**src/rtl/input_conditioner_pkg.sv**
```systemverilog
// Shared definitions for the input conditioner slice.
// Holds the default parameter values, a constant log2 helper for counter sizing,
// and the per-channel state encodings (LO / PEND_HI / HI / PEND_LO) so that
// benches and debug logic can name the implicit channel states consistently.
// Optional feature macro: INPUT_COND_AUTOREPEAT_EN (auto-repeat on held inputs).
package input_conditioner_pkg;

  // Default parameter values (10 ms debounce at 50 MHz).
  localparam int DEF_NCH         = 4;
  localparam int DEF_SYNC_STAGES = 2;
  localparam int DEF_DEB_CYCLES  = 500000;
  localparam int DEF_REP_DELAY   = 25000000;
  localparam int DEF_REP_PERIOD  = 5000000;

  // Implicit per-channel states: dout level in bit 1, pending flag in bit 0 is
  // set when the synchronized input disagrees with dout and is being counted.
  localparam logic [1:0] ST_LO      = 2'b00;
  localparam logic [1:0] ST_PEND_HI = 2'b01;
  localparam logic [1:0] ST_HI      = 2'b10;
  localparam logic [1:0] ST_PEND_LO = 2'b11;

  // Ceiling log2 usable in constant expressions; cond_clog2(1) is 0.
  function automatic int cond_clog2(input int unsigned value);
    int unsigned v;
    int          r;
    v = value - 32'd1;
    r = 32'sd0;
    while (v > 32'd0) begin
      r = r + 32'sd1;
      v = v >> 1;
    end
    return r;
  endfunction

endpackage

```
**src/rtl/input_conditioner_chan.sv**
```systemverilog
// One conditioner channel: synchronizer chain, debounce counter, registered
// level plus one-cycle rise/fall pulses, and (with INPUT_COND_AUTOREPEAT_EN)
// an auto-repeat timer that re-fires rise while the debounced level is high.
module input_cond_chan
  import input_conditioner_pkg::*;
#(
  parameter int SYNC_STAGES = DEF_SYNC_STAGES,
  parameter int DEB_CYCLES  = DEF_DEB_CYCLES
`ifdef INPUT_COND_AUTOREPEAT_EN
  ,
  parameter int REP_DELAY   = DEF_REP_DELAY,
  parameter int REP_PERIOD  = DEF_REP_PERIOD
`endif
) (
  input  logic clk,
  input  logic rst,
  input  logic din,
  output logic dout,
  output logic rise,
  output logic fall
);

  localparam int CNT_W = cond_clog2(DEB_CYCLES) + 1;

  logic [SYNC_STAGES-1:0] sync_r;
  logic [CNT_W-1:0]       cnt_r;
  logic                   dout_r;
  logic                   rise_r;
  logic                   fall_r;

  logic                   s_s;
  logic                   term_s;
  logic                   deb_rise_s;
  logic                   deb_fall_s;
  logic                   rise_next_s;

  assign s_s = sync_r[SYNC_STAGES-1];

  // Terminal count reached while the synchronized input still disagrees with dout.
  always_comb begin
    term_s     = 1'b0;
    deb_rise_s = 1'b0;
    deb_fall_s = 1'b0;
    if ((s_s != dout_r) && (cnt_r == CNT_W'(DEB_CYCLES - 1))) begin
      term_s     = 1'b1;
      deb_rise_s = s_s;
      deb_fall_s = ~s_s;
    end else begin
      term_s     = 1'b0;
    end
  end

  // Synchronizer chain: shifts the raw pin into the clk domain.
  always_ff @(posedge clk) begin
    if (rst) begin
      sync_r <= {SYNC_STAGES{1'b0}};
    end else begin
      sync_r <= {sync_r[SYNC_STAGES-2:0], din};
    end
  end

  // Debounce counter: any return of s to dout before terminal count clears it.
  always_ff @(posedge clk) begin
    if (rst) begin
      cnt_r  <= {CNT_W{1'b0}};
      dout_r <= 1'b0;
    end else if (s_s == dout_r) begin
      cnt_r  <= {CNT_W{1'b0}};
    end else if (term_s) begin
      cnt_r  <= {CNT_W{1'b0}};
      dout_r <= s_s;
    end else begin
      cnt_r  <= cnt_r + CNT_W'(32'd1);
    end
  end

`ifdef INPUT_COND_AUTOREPEAT_EN
  localparam int REP_MAX = (REP_DELAY > REP_PERIOD) ? REP_DELAY : REP_PERIOD;
  localparam int REP_W   = cond_clog2(REP_MAX) + 1;

  logic [REP_W-1:0] rep_cnt_r;
  logic             rep_first_r;
  logic             rep_fire_s;

  // Repeat fires after REP_DELAY for the first repeat, REP_PERIOD afterwards;
  // a release on this same edge takes priority so rise and fall never coincide.
  always_comb begin
    rep_fire_s = 1'b0;
    if (dout_r && !deb_fall_s) begin
      if (rep_first_r) begin
        rep_fire_s = (rep_cnt_r == REP_W'(REP_DELAY - 1));
      end else begin
        rep_fire_s = (rep_cnt_r == REP_W'(REP_PERIOD - 1));
      end
    end else begin
      rep_fire_s = 1'b0;
    end
  end

  // Repeat timer: restarts on the debounced rise, idles while dout is low.
  always_ff @(posedge clk) begin
    if (rst) begin
      rep_cnt_r   <= {REP_W{1'b0}};
      rep_first_r <= 1'b0;
    end else if (deb_rise_s) begin
      rep_cnt_r   <= {REP_W{1'b0}};
      rep_first_r <= 1'b1;
    end else if (!dout_r || deb_fall_s) begin
      rep_cnt_r   <= {REP_W{1'b0}};
      rep_first_r <= 1'b0;
    end else if (rep_fire_s) begin
      rep_cnt_r   <= {REP_W{1'b0}};
      rep_first_r <= 1'b0;
    end else begin
      rep_cnt_r   <= rep_cnt_r + REP_W'(32'd1);
    end
  end

  // Rise pulse sources: debounced edge or repeat tick (mutually exclusive on dout).
  always_comb begin
    rise_next_s = deb_rise_s | rep_fire_s;
  end
`else
  // Rise pulse source: debounced edge only.
  always_comb begin
    rise_next_s = deb_rise_s;
  end
`endif

  // Edge pulses registered on the same edge that dout changes.
  always_ff @(posedge clk) begin
    if (rst) begin
      rise_r <= 1'b0;
      fall_r <= 1'b0;
    end else begin
      rise_r <= rise_next_s;
      fall_r <= deb_fall_s;
    end
  end

  assign dout = dout_r;
  assign rise = rise_r;
  assign fall = fall_r;

endmodule

```
**src/rtl/input_conditioner.sv**
```systemverilog
// Multi-channel input conditioner: NCH independent synchronize/debounce/edge
// channels between board pins and game logic.
// Optional feature macro: INPUT_COND_AUTOREPEAT_EN adds auto-repeat rise pulses
// while a channel is held high; the port list is the same in both builds.
module input_conditioner
  import input_conditioner_pkg::*;
#(
  parameter int NCH         = DEF_NCH,
  parameter int SYNC_STAGES = DEF_SYNC_STAGES,
  parameter int DEB_CYCLES  = DEF_DEB_CYCLES
`ifdef INPUT_COND_AUTOREPEAT_EN
  ,
  parameter int REP_DELAY   = DEF_REP_DELAY,
  parameter int REP_PERIOD  = DEF_REP_PERIOD
`endif
) (
  input  logic           clk,
  input  logic           rst,
  input  logic [NCH-1:0] din,
  output logic [NCH-1:0] dout,
  output logic [NCH-1:0] rise,
  output logic [NCH-1:0] fall
);

  for (genvar g = 0; g < NCH; g++) begin : g_chan
    input_cond_chan #(
      .SYNC_STAGES (SYNC_STAGES),
      .DEB_CYCLES  (DEB_CYCLES)
`ifdef INPUT_COND_AUTOREPEAT_EN
      ,
      .REP_DELAY   (REP_DELAY),
      .REP_PERIOD  (REP_PERIOD)
`endif
    ) u_chan (
      .clk  (clk),
      .rst  (rst),
      .din  (din[g]),
      .dout (dout[g]),
      .rise (rise[g]),
      .fall (fall[g])
    );
  end

endmodule
```
**config.mk**
```make
export PLATFORM = ihp-sg13g2
export DESIGN_NAME = input_conditioner
export DESIGN_NICKNAME = d
export VERILOG_FILES = /design/src/rtl/input_conditioner_pkg.sv /design/src/rtl/input_conditioner_chan.sv /design/src/rtl/input_conditioner.sv
export SDC_FILE = /design/constraint.sdc
export NUM_CORES = 1
export LEC_CHECK = 0
export ABC_AREA = 1
export BUFFER_PORTS_ARGS = -buffer_cell sg13g2_buf_2
export CAP_MARGIN = 20
export CORE_MARGIN = 17
export CORE_UTILIZATION = 31
export DETAILED_ROUTE_END_ITERATION = 7
export REMOVE_ABC_BUFFERS = 1
export SLEW_MARGIN = 20
export SYNTH_ARGS = -nofsm -noshare
export SYNTH_HDL_FRONTEND = slang
export SYNTH_SLANG_ARGS = --single-unit
```
**constraint.sdc**
```tcl
create_clock -name clk -period 3.8 [get_ports clk]
set_input_delay 0.19 -clock clk [delete_from_list [all_inputs] [get_ports clk]]
set_output_delay 0.19 -clock clk [all_outputs]
set_load 0.01 [all_outputs]
```
Word-level counts from Yosys, hierarchy flattened
Cells that the tools add are included.
{"block": "totals", "register_bits": 100, "input_bits": 6, "output_inout_bits": 12, "elab_cells": 68}
{"block": "op_classes", "n_addsub": 4, "eq_ne": 12, "mux": 4, "bitwise_logic": 12, "n_reduce_logical": 16}
{"operator": "20-bit by 1-bit adder with 20-bit output, second input constant", "count": 4}
{"operator": "20-bit by 19-bit == test with 1-bit output, second input constant", "count": 4}
{"operator": "1-bit inverter", "count": 12}
{"operator": "3-bit OR reduction", "count": 4}
{"operator": "2-bit AND reduction", "count": 4}
{"operator": "2-bit OR reduction", "count": 4}
{"operator": "1-bit == test", "count": 4}
{"operator": "1-bit logical AND", "count": 4}
{"operator": "1-bit two-way mux", "count": 4}
{"operator": "1-bit != test", "count": 4}

Depth between registers and ports, before layout
Gate-level depths: netlist of run 1.
{"block": "depth", "depth_word": 4, "mapped_depth": 16, "mapped_depth_nobuf": 16}

Hierarchy
Synthesis of run 1 repeated with hierarchy kept, for this count alone.
{"block": "unflattened", "hier_cells": 500, "hier_area_um2": 8201.1}
{"module": "input_cond_chan", "n_inst": 4, "cells_per_inst": 125, "area_each_um2": 2050.3, "seq_area_each_um2": 1224.7}

Least setup slack after synthesis of run 1
No wires, ideal clock.
{"block": "synth_timing", "path_kind": "reg2reg", "from": "register g_chan[2].u_chan.cnt_r[2]", "to": "register g_chan[2].u_chan.cnt_r[19]", "arrival_ps": 1502, "required_time_ps": 3681, "setup_slack_ps": 2179, "path_stages_with_launch": 12, "n_path_buf": 0, "synth_period_minus_slack_ps": 1621, "cell_sequence": "dfrbpq_1 -> inv_8 -> nor3_2 -> nand4_1 -> nor3_2 -> nand4_1 -> nor3_2 -> nand3_1 -> nor3_2 -> nand2_2 -> nand2b_2 -> nor2b_2"}
{"block": "synth_via", "elab_chain_len": 4, "elab_cells_between_ends": 5, "classes_between": "1 x add/sub; 1 x eq/ne; 1 x mux; 2 x reduce/logical"}
{"item": "start, declared", "line": "input_conditioner_chan.sv:26", "source": "logic [CNT_W-1:0] cnt_r;"}
{"item": "start signal, assigned", "line": "input_conditioner_chan.sv:65", "source": "cnt_r <= {CNT_W{1'b0}};"}
{"item": "start signal, assigned", "line": "input_conditioner_chan.sv:68", "source": "cnt_r <= {CNT_W{1'b0}};"}
{"item": "start signal, assigned", "line": "input_conditioner_chan.sv:70", "source": "cnt_r <= {CNT_W{1'b0}};"}
{"item": "branches (longest 4 deep; another with 20-bit by 1-bit adder with 20-bit output)"}
Parallel ways; which one is timed is not known.
A chain may end at the register's enable or synchronous reset.

Worst setup path after layout of run 1
Same ends and word-level chain as after synthesis.

==> results of run 1 <==
==> power groups by stage <==
stage | clock network (µW) | logic [µW] | registers, µW
finish | 956 | 25.5 | 1430
global route | 1010 | 30.3 | 1430
CTS | 977 | 24.7 | 1430
detailed placement | 0 | 24.6 | 1440
global placement | 0 | 24.6 | 1440
floorplan | 0 | 17.9 | 1440
==> registers in the layout, indices dropped and copies added, names as in the netlist <==
signal and count:
g_chan.u_chan.cnt_r 80, g_chan.u_chan.sync_r 8, g_chan.u_chan.dout 4, g_chan.u_chan.fall 4
g_chan.u_chan.rise 4
==> worst max-delay path: cells and delay by family, from the launching register on <==
family | cells | cell delay (ns)
AND/OR/NAND/NOR | 10 | 1.44
flip-flops | 1 | 0.24
buffers and inverters | 1 | 0.04
==> layout make-up <==
class | count | area, µm² | share of cell area [%]
tie cells | 100 | 725.8 | 7.395
repair buffers | 26 | 219.5 | 2.237
clock inverters | 12 | 65.32 | 0.6656
flip-flops and latches | 100 | 4899 | 49.92
inverters | 68 | 382.8 | 3.901
multi-input cells | 307 | 2772 | 28.25
clock buffers | 17 | 749.3 | 7.635
==> synthesized netlist by cell type <==
cell type | count | share of area [%]
dfrbpq_1 | 100 | 60
nor2_1 | 92 | 8.2
nor3_1 | 70 | 7.8
inv_1 | 67 | 4.5
nand2_1 | 34 | 3.0
buf_1 | 18 | 1.6
nor2b_1 | 17 | 1.9
nand2_2 | 13 | 1.7
nand3_1 | 12 | 1.3
nor2b_2 | 10 | 1.6
nor3_2 | 9 | 1.8
nor4_1 | 9 | 1.2
a21oi_1 | 7 | 0.78
nand4_1 | 6 | 0.80
nor2_2 | 5 | 0.66
and2_1 | 4 | 0.44
nand2b_1 | 4 | 0.44
xor2_1 | 4 | 0.71
a21o_1 | 3 | 0.47
o21ai_1 | 3 | 0.33
and3_1 | 2 | 0.31
inv_8 | 1 | 0.22
nand2b_2 | 1 | 0.18
nand3b_1 | 1 | 0.16
tiehi | 1 | 0.089
xnor2_1 | 1 | 0.18
==> routing by layer <==
metal   up-vias  part of all wire, %  GRT usage (%)
Metal1     1809                    -              -
Metal2     1277                   54          9.111
Metal3       17                   45          6.314
Metal4        0                 0.75              0
Metal5        -                    0              0
==> logic make-up after synthesis <==
kind of cell    synth area share [%]
compound gates                 1.573
buf+inv                        6.268
flops                          59.80
simple gates                   31.38
xor+xnor                      0.8859
other cells                  0.08859
==> cell usage in the layout (no fill, tap or decap), drive strengths merged <==
master  instances
tiehi         100
nand3b          1
nor4            9
xnor2           1
nand2b          5
and3            2
nand3          12
a21oi           7
nor2           97
nor2b          27
nand2          47
nand4           6
dfrbpq        100
nor3           79
and2            4
xor2            4
buf            43
a21o            3
o21ai           3
inv            80
==> path summary, 6_finish.rpt <==
check | from | endpoint | cells after the start
worst max register to register | g_chan[2].u_chan.cnt_r[2]$_SDFF_PP0_ | g_chan[2].u_chan.cnt_r[19]$_SDFF_PP0_ | 11
worst min register to register | g_chan[2].u_chan.sync_r[0]$_SDFF_PP0_ | g_chan[2].u_chan.sync_r[1]$_SDFF_PP0_ | 1
worst max-delay path | g_chan[2].u_chan.cnt_r[2]$_SDFF_PP0_ | g_chan[2].u_chan.cnt_r[19]$_SDFF_PP0_ | 11
worst min-delay path | rst | g_chan[1].u_chan.sync_r[0]$_SDFF_PP0_ | 2
==> per-stage QoR <==
step,cells,total power [µW]
2_1_floorplan,575,1462
3_3_place_gp,601,1469
3_5_place_dp,601,1469
4_1_cts,630,2433
5_1_grt,630,2475
6_report,630,2413
==> key figures, run 1 <==
Outcome
  – Status: finished with violations
  – Failing checks: fanout limit

GRT
  – Number of global-route vias before repair: 3156
  – Antenna violations before repair: 0
  – First-pass GRT wire length: 17.17 mm
  – Pin count of the biggest net entering global routing: 17
  – Tot GR Track Use: 3.783%
  – Remaining global-route overflow: 0

Yosys
  – Post-Synthesis Cells: 494
  – Synthesis warning total: 1
  – Syn_area_per_cell: 16.58 µm²
  – Seq cells post-synth: 100
  – Post-synthesis sequential area ratio: 59.80%
  – Distinct cells, synth: 26
  – Cell Area, Synth: 8192 µm²

Clock tree
  – Clock Latency Late Sink: 0.30 ns
  – Cts hold-fix bufs: 0
  – Sink Count: 100
  – CTS tree: done
  – Clk Tree Root Cell: buf_8
  – Num CTS Buffers: 17
  – Cts repair resizes: 0
  – H-tree depth: 4
  – Post-CTS Setup Bufs: 0
  – CTS clk-pin slew, worst paths: 0.03 ns
  – CTS max path bufs: 2

Floorplanning
  – Tap Cells: 0
  – Die Y: 196.6 µm
  – Chip width: 196.6 µm
  – Initial core utilization: 31.80%
  – Num rows: 42
  – IO Count: 18
  – Core area: 25760 µm²
  – Die Area: 38640 µm²

Critical path
  – CP Class: flop to flop
  – Most frequent cell on the critical path: nor3_2
  – Crit-path cells: inv_8, nor3_2, nand4_1, nor3_2, nand4_1, nor3_2, nand3_1, nor3_2, nand3_1, nand2_1, nor2b_2
  – CP startpoint kind: flop
  – Slowest stage cell, crit path: dfrbpq_1
  – Slowest stage delay, CP: 0.24 ns
  – CP arrival: 2.02 ns
  – Worst setup EP type: flop
  – Worst Path Required: 3.98 ns
  – Critical-path maximum fanout: 4
  – Reg-to-reg slack, setup: 1.96 ns

Cells and area
  – Final nets: 626
  – Fill cell count: 1615
  – Layout Utilization: 38.10%
  – Share of cells above drive strength 1: 11.59%
  – Fin area: 9814 µm²
  – Antenna cells: 0
  – P&R area growth vs syn: 19.80%

Detailed routing
  – Final ANT Viol Nets: 0
  – DR WL/cell: 16.10 µm
  – WL Metal3: 4.576 mm
  – DRC violation count after routing: 0
  – Vias per cell: 4.925
  – Vias: 3103
  – Routed Metal2 length: 5.489 mm
  – Initial DRC Count: 85
  – DR pass1 iterations: 4
  – Final wirelength: 10.14 mm
  – Routed Metal4 length: 76 µm

STA
  – Fin crit period: 1.838 ns
  – Part of the cycle the worst path needs: 48.37%
  – Clock skew: 0.01090 ns
  – Final setup violation count: 0
  – Slew headroom: 86.66%
  – Max Fclk: 544.0 MHz
  – Worst slew pin tran: 0.3344 ns
  – Pins over their fanout limit: 1
  – Final worst setup slack: 1.962 ns
  – Final TNS setup: 0 ns
  – Pins Over Slew Limit: 0
  – RSZ-0062 raised after global routing: false
  – Hold slack: 0.04893 ns
  – Final Hold Viols: 0

Power and ir drop
  – P_sw: 336.9 µW
  – Worst vdd ir: 0.007155 V
  – Combinational Power Share: 1.1%
  – Power per cell area: 245.9 nW/µm²
  – Leak: 1.035 µW
  – Seq pwr share: 59.3%
  – Clk pwr share: 39.6%
  – P_int: 2075 µW
  – Sw Ratio: 13.96%

Min path
  – Hold Crit Class: input port to flop

Placed design
  – RD Place Congestion: 0.4493
  – PortBufs: 17
  – Final HPWL DP: 7.636 mm
  – Placed Area: 8999 µm²
  – Setup slack at placement: 1.987 ns

Job
  – MaxCap Viol Count: 0
(Power assumes the default switching activity.)
==> run 2, diff against run 1 <==
Settings changed: ABC_AREA 1 to 0.
Clock period 3.8 ns to 1.8 ns, I/O delays scaled along.
==> run 2 against run 1 <==
Compared with the run above: the flow still finishes with violations (fanout limit); critical path depth is 5 lower; sequential share of layout area decreased by 2.3 points; synthesized area rose by 8.3%; sequential cell count unchanged; largest power group unchanged; highest routed layer unchanged.
==> key figures, run 2 <==
Outcome
  – Status: finished with violations
  – Failing checks: fanout limit

GRT
  – Remaining global-route overflow: 0
  – Tot GR Track Use: 3.956%
  – First-pass GRT wire length: 19.11 mm
  – Antenna violations before repair: 0
  – Number of global-route vias before repair: 3315
  – Pin count of the biggest net entering global routing: 17

STA
  – Worst slew pin tran: 0.3397 ns
  – Pins over their fanout limit: 1
  – Clock skew: 0.006465 ns
  – Part of the cycle the worst path needs: 79.19%
  – RSZ-0062 raised after global routing: false
  – Final TNS setup: 0 ns
  – Pins Over Slew Limit: 0
  – Final setup violation count: 0
  – Slew headroom: 86.45%
  – Final Hold Viols: 0
  – Fin crit period: 1.425 ns
  – Max Fclk: 701.6 MHz

Detailed routing
  – Vias per cell: 5.219
  – Vias: 3173
  – DR pass1 iterations: 4
  – Initial DRC Count: 129
  – DR WL/cell: 18.29 µm
  – DRC violation count after routing: 0
  – Routed Metal2 length: 6.033 mm
  – Routed Metal4 length: 49 µm
  – WL Metal3: 5.040 mm
  – Final ANT Viol Nets: 0
  – Final wirelength: 11.12 mm

Floorplanning
  – Num rows: 44
  – Initial core utilization: 31.68%
  – Tap Cells: 0
  – Die Area: 41290 µm²
  – IO Count: 18
  – Die Y: 203.2 µm
  – Chip width: 203.2 µm
  – Core area: 28020 µm²

Critical path
  – Critical-path maximum fanout: 8
  – CP startpoint kind: flop
  – CP Class: flop to flop
  – Worst Path Required: 1.97 ns
  – Reg-to-reg slack, setup: 0.37 ns
  – CP arrival: 1.60 ns
  – R2r endpoint: g_chan[3].u_chan.cnt_r[19]$_SDFF_PP0_
  – R2R depth: 6
  – Worst Setup EP: g_chan[3].u_chan.cnt_r[19]$_SDFF_PP0_
  – Reg2reg start: g_chan[3].u_chan.cnt_r[0]$_SDFF_PP0_
  – Worst setup EP type: flop
  – Critical path origin: g_chan[3].u_chan.cnt_r[0]$_SDFF_PP0_

Cells and area
  – Top reg by flops: g_chan.u_chan.cnt_r
  – Max reg flops: 80
  – Layout Utilization: 36.71%
  – Largest regs: g_chan.u_chan.cnt_r (80), g_chan.u_chan.sync_r (8)
  – Fin area: 10290 µm²
  – Fin cells: 608
  – P&R area growth vs syn: 15.88%
  – Commonest non-fill, non-tap cells in the layout: dfrbpq_1, tiehi, nor2_1
  – Share of cells above drive strength 1: 7.237%
  – Antenna cells: 0
  – Final nets: 604

Job
  – MaxCap Viol Count: 0

Power and ir drop
  – Worst vdd ir: 0.01274 V
  – Total Power: 5098 µW
  – Leak: 1.152 µW
  – Power per cell area: 495.6 nW/µm²

Yosys
  – Post-Synthesis Cells: 479
  – Distinct cells, synth: 32
  – Ranking of synthesized cells by area: dfrbpq_1, nor2_1, xor2_1, xnor2_1, buf_8
  – Cell Area, Synth: 8876 µm²
  – Post-synthesis sequential area ratio: 55.19%
  – Top-count cell post-synth: dfrbpq_1
  – Synth top cells by count: dfrbpq_1, nor2_1, xor2_1, xnor2_1
  – Dominant cell type by area after synthesis: dfrbpq_1
  – Top FF cell, synth: dfrbpq_1
  – Seq cells post-synth: 100
  – Syn_area_per_cell: 18.53 µm²
  – Synthesis warning total: 1
  – Share of the synthesized area in the top cell type: 55.19%

Clock tree
  – H-tree depth: 4
  – Cts hold-fix bufs: 4
  – CTS max path bufs: 2
  – Clock Latency Late Sink: 0.29 ns
  – Clk Tree Root Cell: buf_8
  – CTS clk-pin slew, worst paths: 0.03 ns
  – Post-CTS Setup Bufs: 0
  – Cts repair resizes: 0
  – Num CTS Buffers: 17
  – CTS tree: done
  – Sink Count: 100

Placed design
  – RD Place Congestion: 0.4571
  – Placed cell count: 575
  – Final HPWL DP: 8.162 mm
  – Placed Area: 9406 µm²
  – PortBufs: 17

Min path
  – Hold Crit Class: input port to flop
==> run 2: metrics by stage <==
| stage | setup slack (ns) | hold slack [ns] |
|---|---|---|
| after global placement | 0.4321 | 0.2476 |
| final | 0.3746 | 0.09053 |
| after detailed placement | 0.3799 | 0.2492 |
| after global routing | 0.2233 | 0.1061 |
| after floorplan | 0.5149 | 0.1427 |
| after CTS | 0.3571 | 0.1023 |
==> run 2: logic make-up after synthesis <==
group                  count (synthesis)  share of synthesized area [%]
AO/OA/AOI/OAI                         10                          1.104
flip-flops                           100                          55.19
AND/OR/NAND/NOR                      236                          24.51
buffers and inverters                 54                          6.276
multiplexers                           2                         0.4088
XOR/XNOR                              76                          12.43
other                                  1                        0.08177
==> run 2: cell type report <==
cell class | instances | area [µm²]
tie cells | 100 | 725.8
multi-input cells | 324 | 3413
clock buffers | 17 | 749.3
inverters | 18 | 97.98
clock inverters | 12 | 65.32
fillers | 1755 | 17740
repair buffers | 37 | 335.7
flip-flops and latches | 100 | 4899
==> run 2: worst min-delay path by stage <==
stage / start / endpoint / cells after the start
final: rst / g_chan[0].u_chan.cnt_r[4]$_SDFF_PP0_ / 3
after global routing: rst / g_chan[0].u_chan.cnt_r[4]$_SDFF_PP0_ / 3
after CTS: rst / g_chan[0].u_chan.cnt_r[4]$_SDFF_PP0_ / 3
after detailed placement: g_chan[2].u_chan.sync_r[0]$_SDFF_PP0_ / g_chan[2].u_chan.sync_r[1]$_SDFF_PP0_ / 1
after global placement: g_chan[1].u_chan.sync_r[0]$_SDFF_PP0_ / g_chan[1].u_chan.sync_r[1]$_SDFF_PP0_ / 1
after floorplan: rst / g_chan[0].u_chan.dout$_SDFFE_PP0P_ / 1
==> run 2: power breakdown <==
group / internal, µW / total [µW] / switching (µW)
sequential: 3020 / 3020 / 5.38
combinational: 17.5 / 61.3 / 43.7
clock: 1350 / 2010 / 662
total: 4390 / 5100 / 711
==> run 2: critical path: stages, from the launching register on <==
cell      delay, ns
dfrbpq_1       0.22
nand4_1        0.31
nor3_2         0.14
nand4_1        0.26
nand2_2        0.11
buf_1          0.19
nor2_1         0.08
==> run 2: metal layers <==
metal | GRT usage (%) | part of all wire (%)
Metal2 | 9.763 | 54
Metal3 | 6.427 | 45
Metal5 | 0 | 0
Metal4 | 0 | 0.44
==> run 3, diff against run 2 <==
Clock period 1.8 ns to 1.3 ns, I/O delays scaled along.
==> run 3 against run 2 <==
Compared with the run above: the run still ends with fanout limit unresolved; critical path depth unchanged; count of clock-buffer cells in the layout is the same; sequential share of layout area shrank 1.3 points; register-to-register slack lost 0.31 ns; utilization is 1.0 points higher; non-clock buffer count up 31; routed wire length rose by 0.89%; final cell count grew 5.1%; setup slack worse by 0.31 ns; hold slack improved by 0.16 ns.
==> key figures, run 3 (synthesized netlist as in run 2, its figures left out) <==
Detailed routing
  – DR WL/cell: 17.56 µm
  – Vias per cell: 5.039
  – Final wirelength: 11.22 mm
  – Final ANT Viol Nets: 0
  – DR pass1 iterations: 4
  – Vias: 3220
  – Initial DRC Count: 144
  – DRC violation count after routing: 0

Min path
  – Worst Hold Launch: g_chan[2].u_chan.sync_r[0]$_SDFF_PP0_
  – Worst Hold Depth: 1
  – Hold Crit Class: flop to flop
  – Worst hold endpoint: g_chan[2].u_chan.sync_r[1]$_SDFF_PP0_

GRT
  – First-pass GRT wire length: 19.01 mm
  – Tot GR Track Use: 3.923%
  – Number of global-route vias before repair: 3345
  – Antenna violations before repair: 0
  – Pin count of the biggest net entering global routing: 17
  – Remaining global-route overflow: 0

Power and ir drop
  – Leak: 1.125 µW
  – Power per cell area: 666.6 nW/µm²
  – Worst vdd ir: 0.006128 V

Clock tree
  – H-tree depth: 4
  – CTS tree: done
  – Clk Tree Root Cell: buf_8
  – CTS max path bufs: 2
  – CTS clk-pin slew, worst paths: 0.03 ns
  – Clock Latency Late Sink: 0.30 ns
  – Num CTS Buffers: 17
  – Sink Count: 100

Cells and area
  – Top reg by flops: g_chan.u_chan.cnt_r
  – Final nets: 635
  – Share of cells above drive strength 1: 9.703%
  – Max reg flops: 80
  – Commonest non-fill, non-tap cells in the layout: dfrbpq_1, tiehi, nor2_1
  – P&R area growth vs syn: 19.19%
  – Largest regs: g_chan.u_chan.cnt_r (80), g_chan.u_chan.sync_r (8)
  – Antenna cells: 0
  – Fill cell count: 1801
  – Fin cells: 639

Critical path
  – Reg2reg start: g_chan[0].u_chan.cnt_r[0]$_SDFF_PP0_
  – Critical-path maximum fanout: 6
  – Reg-to-reg slack, setup: 0.06 ns
  – R2r endpoint: g_chan[0].u_chan.cnt_r[10]$_SDFF_PP0_
  – CP arrival: 1.42 ns
  – R2R depth: 6
  – CP startpoint kind: flop
  – CP Class: flop to flop
  – Worst setup EP type: flop
  – Worst Path Required: 1.48 ns

Job
  – MaxCap Viol Count: 0

Placed design
  – Placed cell count: 598
  – Setup slack at placement: 0.07213 ns
  – Final HPWL DP: 8.244 mm
  – RD Place Congestion: 0.4573
  – PortBufs: 17

Floorplanning
  – Die Y: 203.2 µm
  – Die Area: 41290 µm²
  – Chip width: 203.2 µm
  – Initial core utilization: 31.68%
  – IO Count: 18
  – Core area: 28020 µm²
  – Tap Cells: 0
  – Num rows: 44

STA
  – Worst slew pin tran: 0.2123 ns
  – Slew headroom: 91.53%
  – Final Hold Viols: 0
  – Max Fclk: 808.7 MHz
  – Clock skew: 0.009845 ns
  – Final worst setup slack: 0.06347 ns
  – Pins over their fanout limit: 1
  – Fin crit period: 1.237 ns
  – Pins Over Slew Limit: 0
  – Part of the cycle the worst path needs: 95.12%
  – Final setup violation count: 0

Outcome
  – Failing checks: fanout limit
  – Status: finished with violations
run 3: cell count changes in the layout (fill, tap and decap cells not counted):
cell	change
nor4_2	+2
nand2b_2	+1
buf_4	+1
nand2b_1	-1
dlygate4sd3_1	+1
and4_2	+2
buf_1	+17
buf_2	+12
nor4_1	-2
and4_1	-2
run 3: area by class of cell:
class                      instances  area [µm²]  share of cell area [%]
inverter                          18       97.98                  0.9261
tie                              100       725.8                   6.860
clock inverter                    12       65.32                  0.6174
clock buffer                      17       749.3                   7.083
sequential                       100        4899                   46.30
multi-input combinational        324        3444                   32.55
timing repair buffer              68       598.8                   5.659
run 3: per-stage QoR:
| stage | area [µm²] | TNS (ns) | hold slack (ns) | utilization [%] | power [µW] |
|---|---|---|---|---|---|
| finish | 10580 | 0 | 0.2505 | 37.76 | 7052 |
| detailed placement | 9587 | 0 | 0.2276 | 34.21 | 4303 |
| global route | 10580 | -0.05657 | 0.2402 | 37.76 | 7250 |
| CTS | 10480 | 0 | 0.2557 | 37.41 | 7115 |
| global placement | 9587 | 0 | 0.2233 | 34.21 | 4302 |
| floorplan | 9136 | 0 | 0.1177 | - | 4273 |
run 3: report_power, final:
part | internal (µW) | total, µW | switching (µW)
Sequential | 4180 | 4190 | 6.52
Combinational | 30.9 | 92.3 | 61.4
Clock | 1870 | 2770 | 904
run 3: repair_timing:
item                       4_1_cts  5_1_grt
hold buffers                     5        0
hold endpoints to repair         4        0
setup endpoints to repair        0       59
setup buffers                    0        7
resized for setup                0       10
run 3: critical path, stage by stage, from the launching register on:
cell and delay, ns:
dfrbpq_1 0.24, and4_2 0.23, nand3_1 0.11, nor4_2 0.20, nand2b_2 0.15, buf_1 0.12, nor2_1 0.05
run 3: layer usage:
| layer | routed length [µm] | GRT usage, % |
|---|---|---|
| Metal2 | 6340 | 9.731 |
| Metal3 | 4831 | 6.336 |
| Metal4 | 50 | 0 |
| Metal5 | 0 | 0 |
run 3: how the worst max path moves through the flow:
stage                                                       end  slack (ns)                             startpoint
after floorplan           g_chan[1].u_chan.cnt_r[16]$_SDFF_PP0_        0.01   g_chan[1].u_chan.cnt_r[0]$_SDFF_PP0_
after global placement    g_chan[1].u_chan.cnt_r[11]$_SDFF_PP0_        0.06   g_chan[1].u_chan.cnt_r[2]$_SDFF_PP0_
after detailed placement  g_chan[3].u_chan.cnt_r[17]$_SDFF_PP0_        0.07   g_chan[3].u_chan.cnt_r[0]$_SDFF_PP0_
after CTS                 g_chan[0].u_chan.cnt_r[12]$_SDFF_PP0_        0.06   g_chan[0].u_chan.cnt_r[0]$_SDFF_PP0_
after global routing           g_chan[1].u_chan.rise$_SDFF_PP0_       -0.03  g_chan[1].u_chan.sync_r[1]$_SDFF_PP0_
final                     g_chan[0].u_chan.cnt_r[10]$_SDFF_PP0_        0.06   g_chan[0].u_chan.cnt_r[0]$_SDFF_PP0_
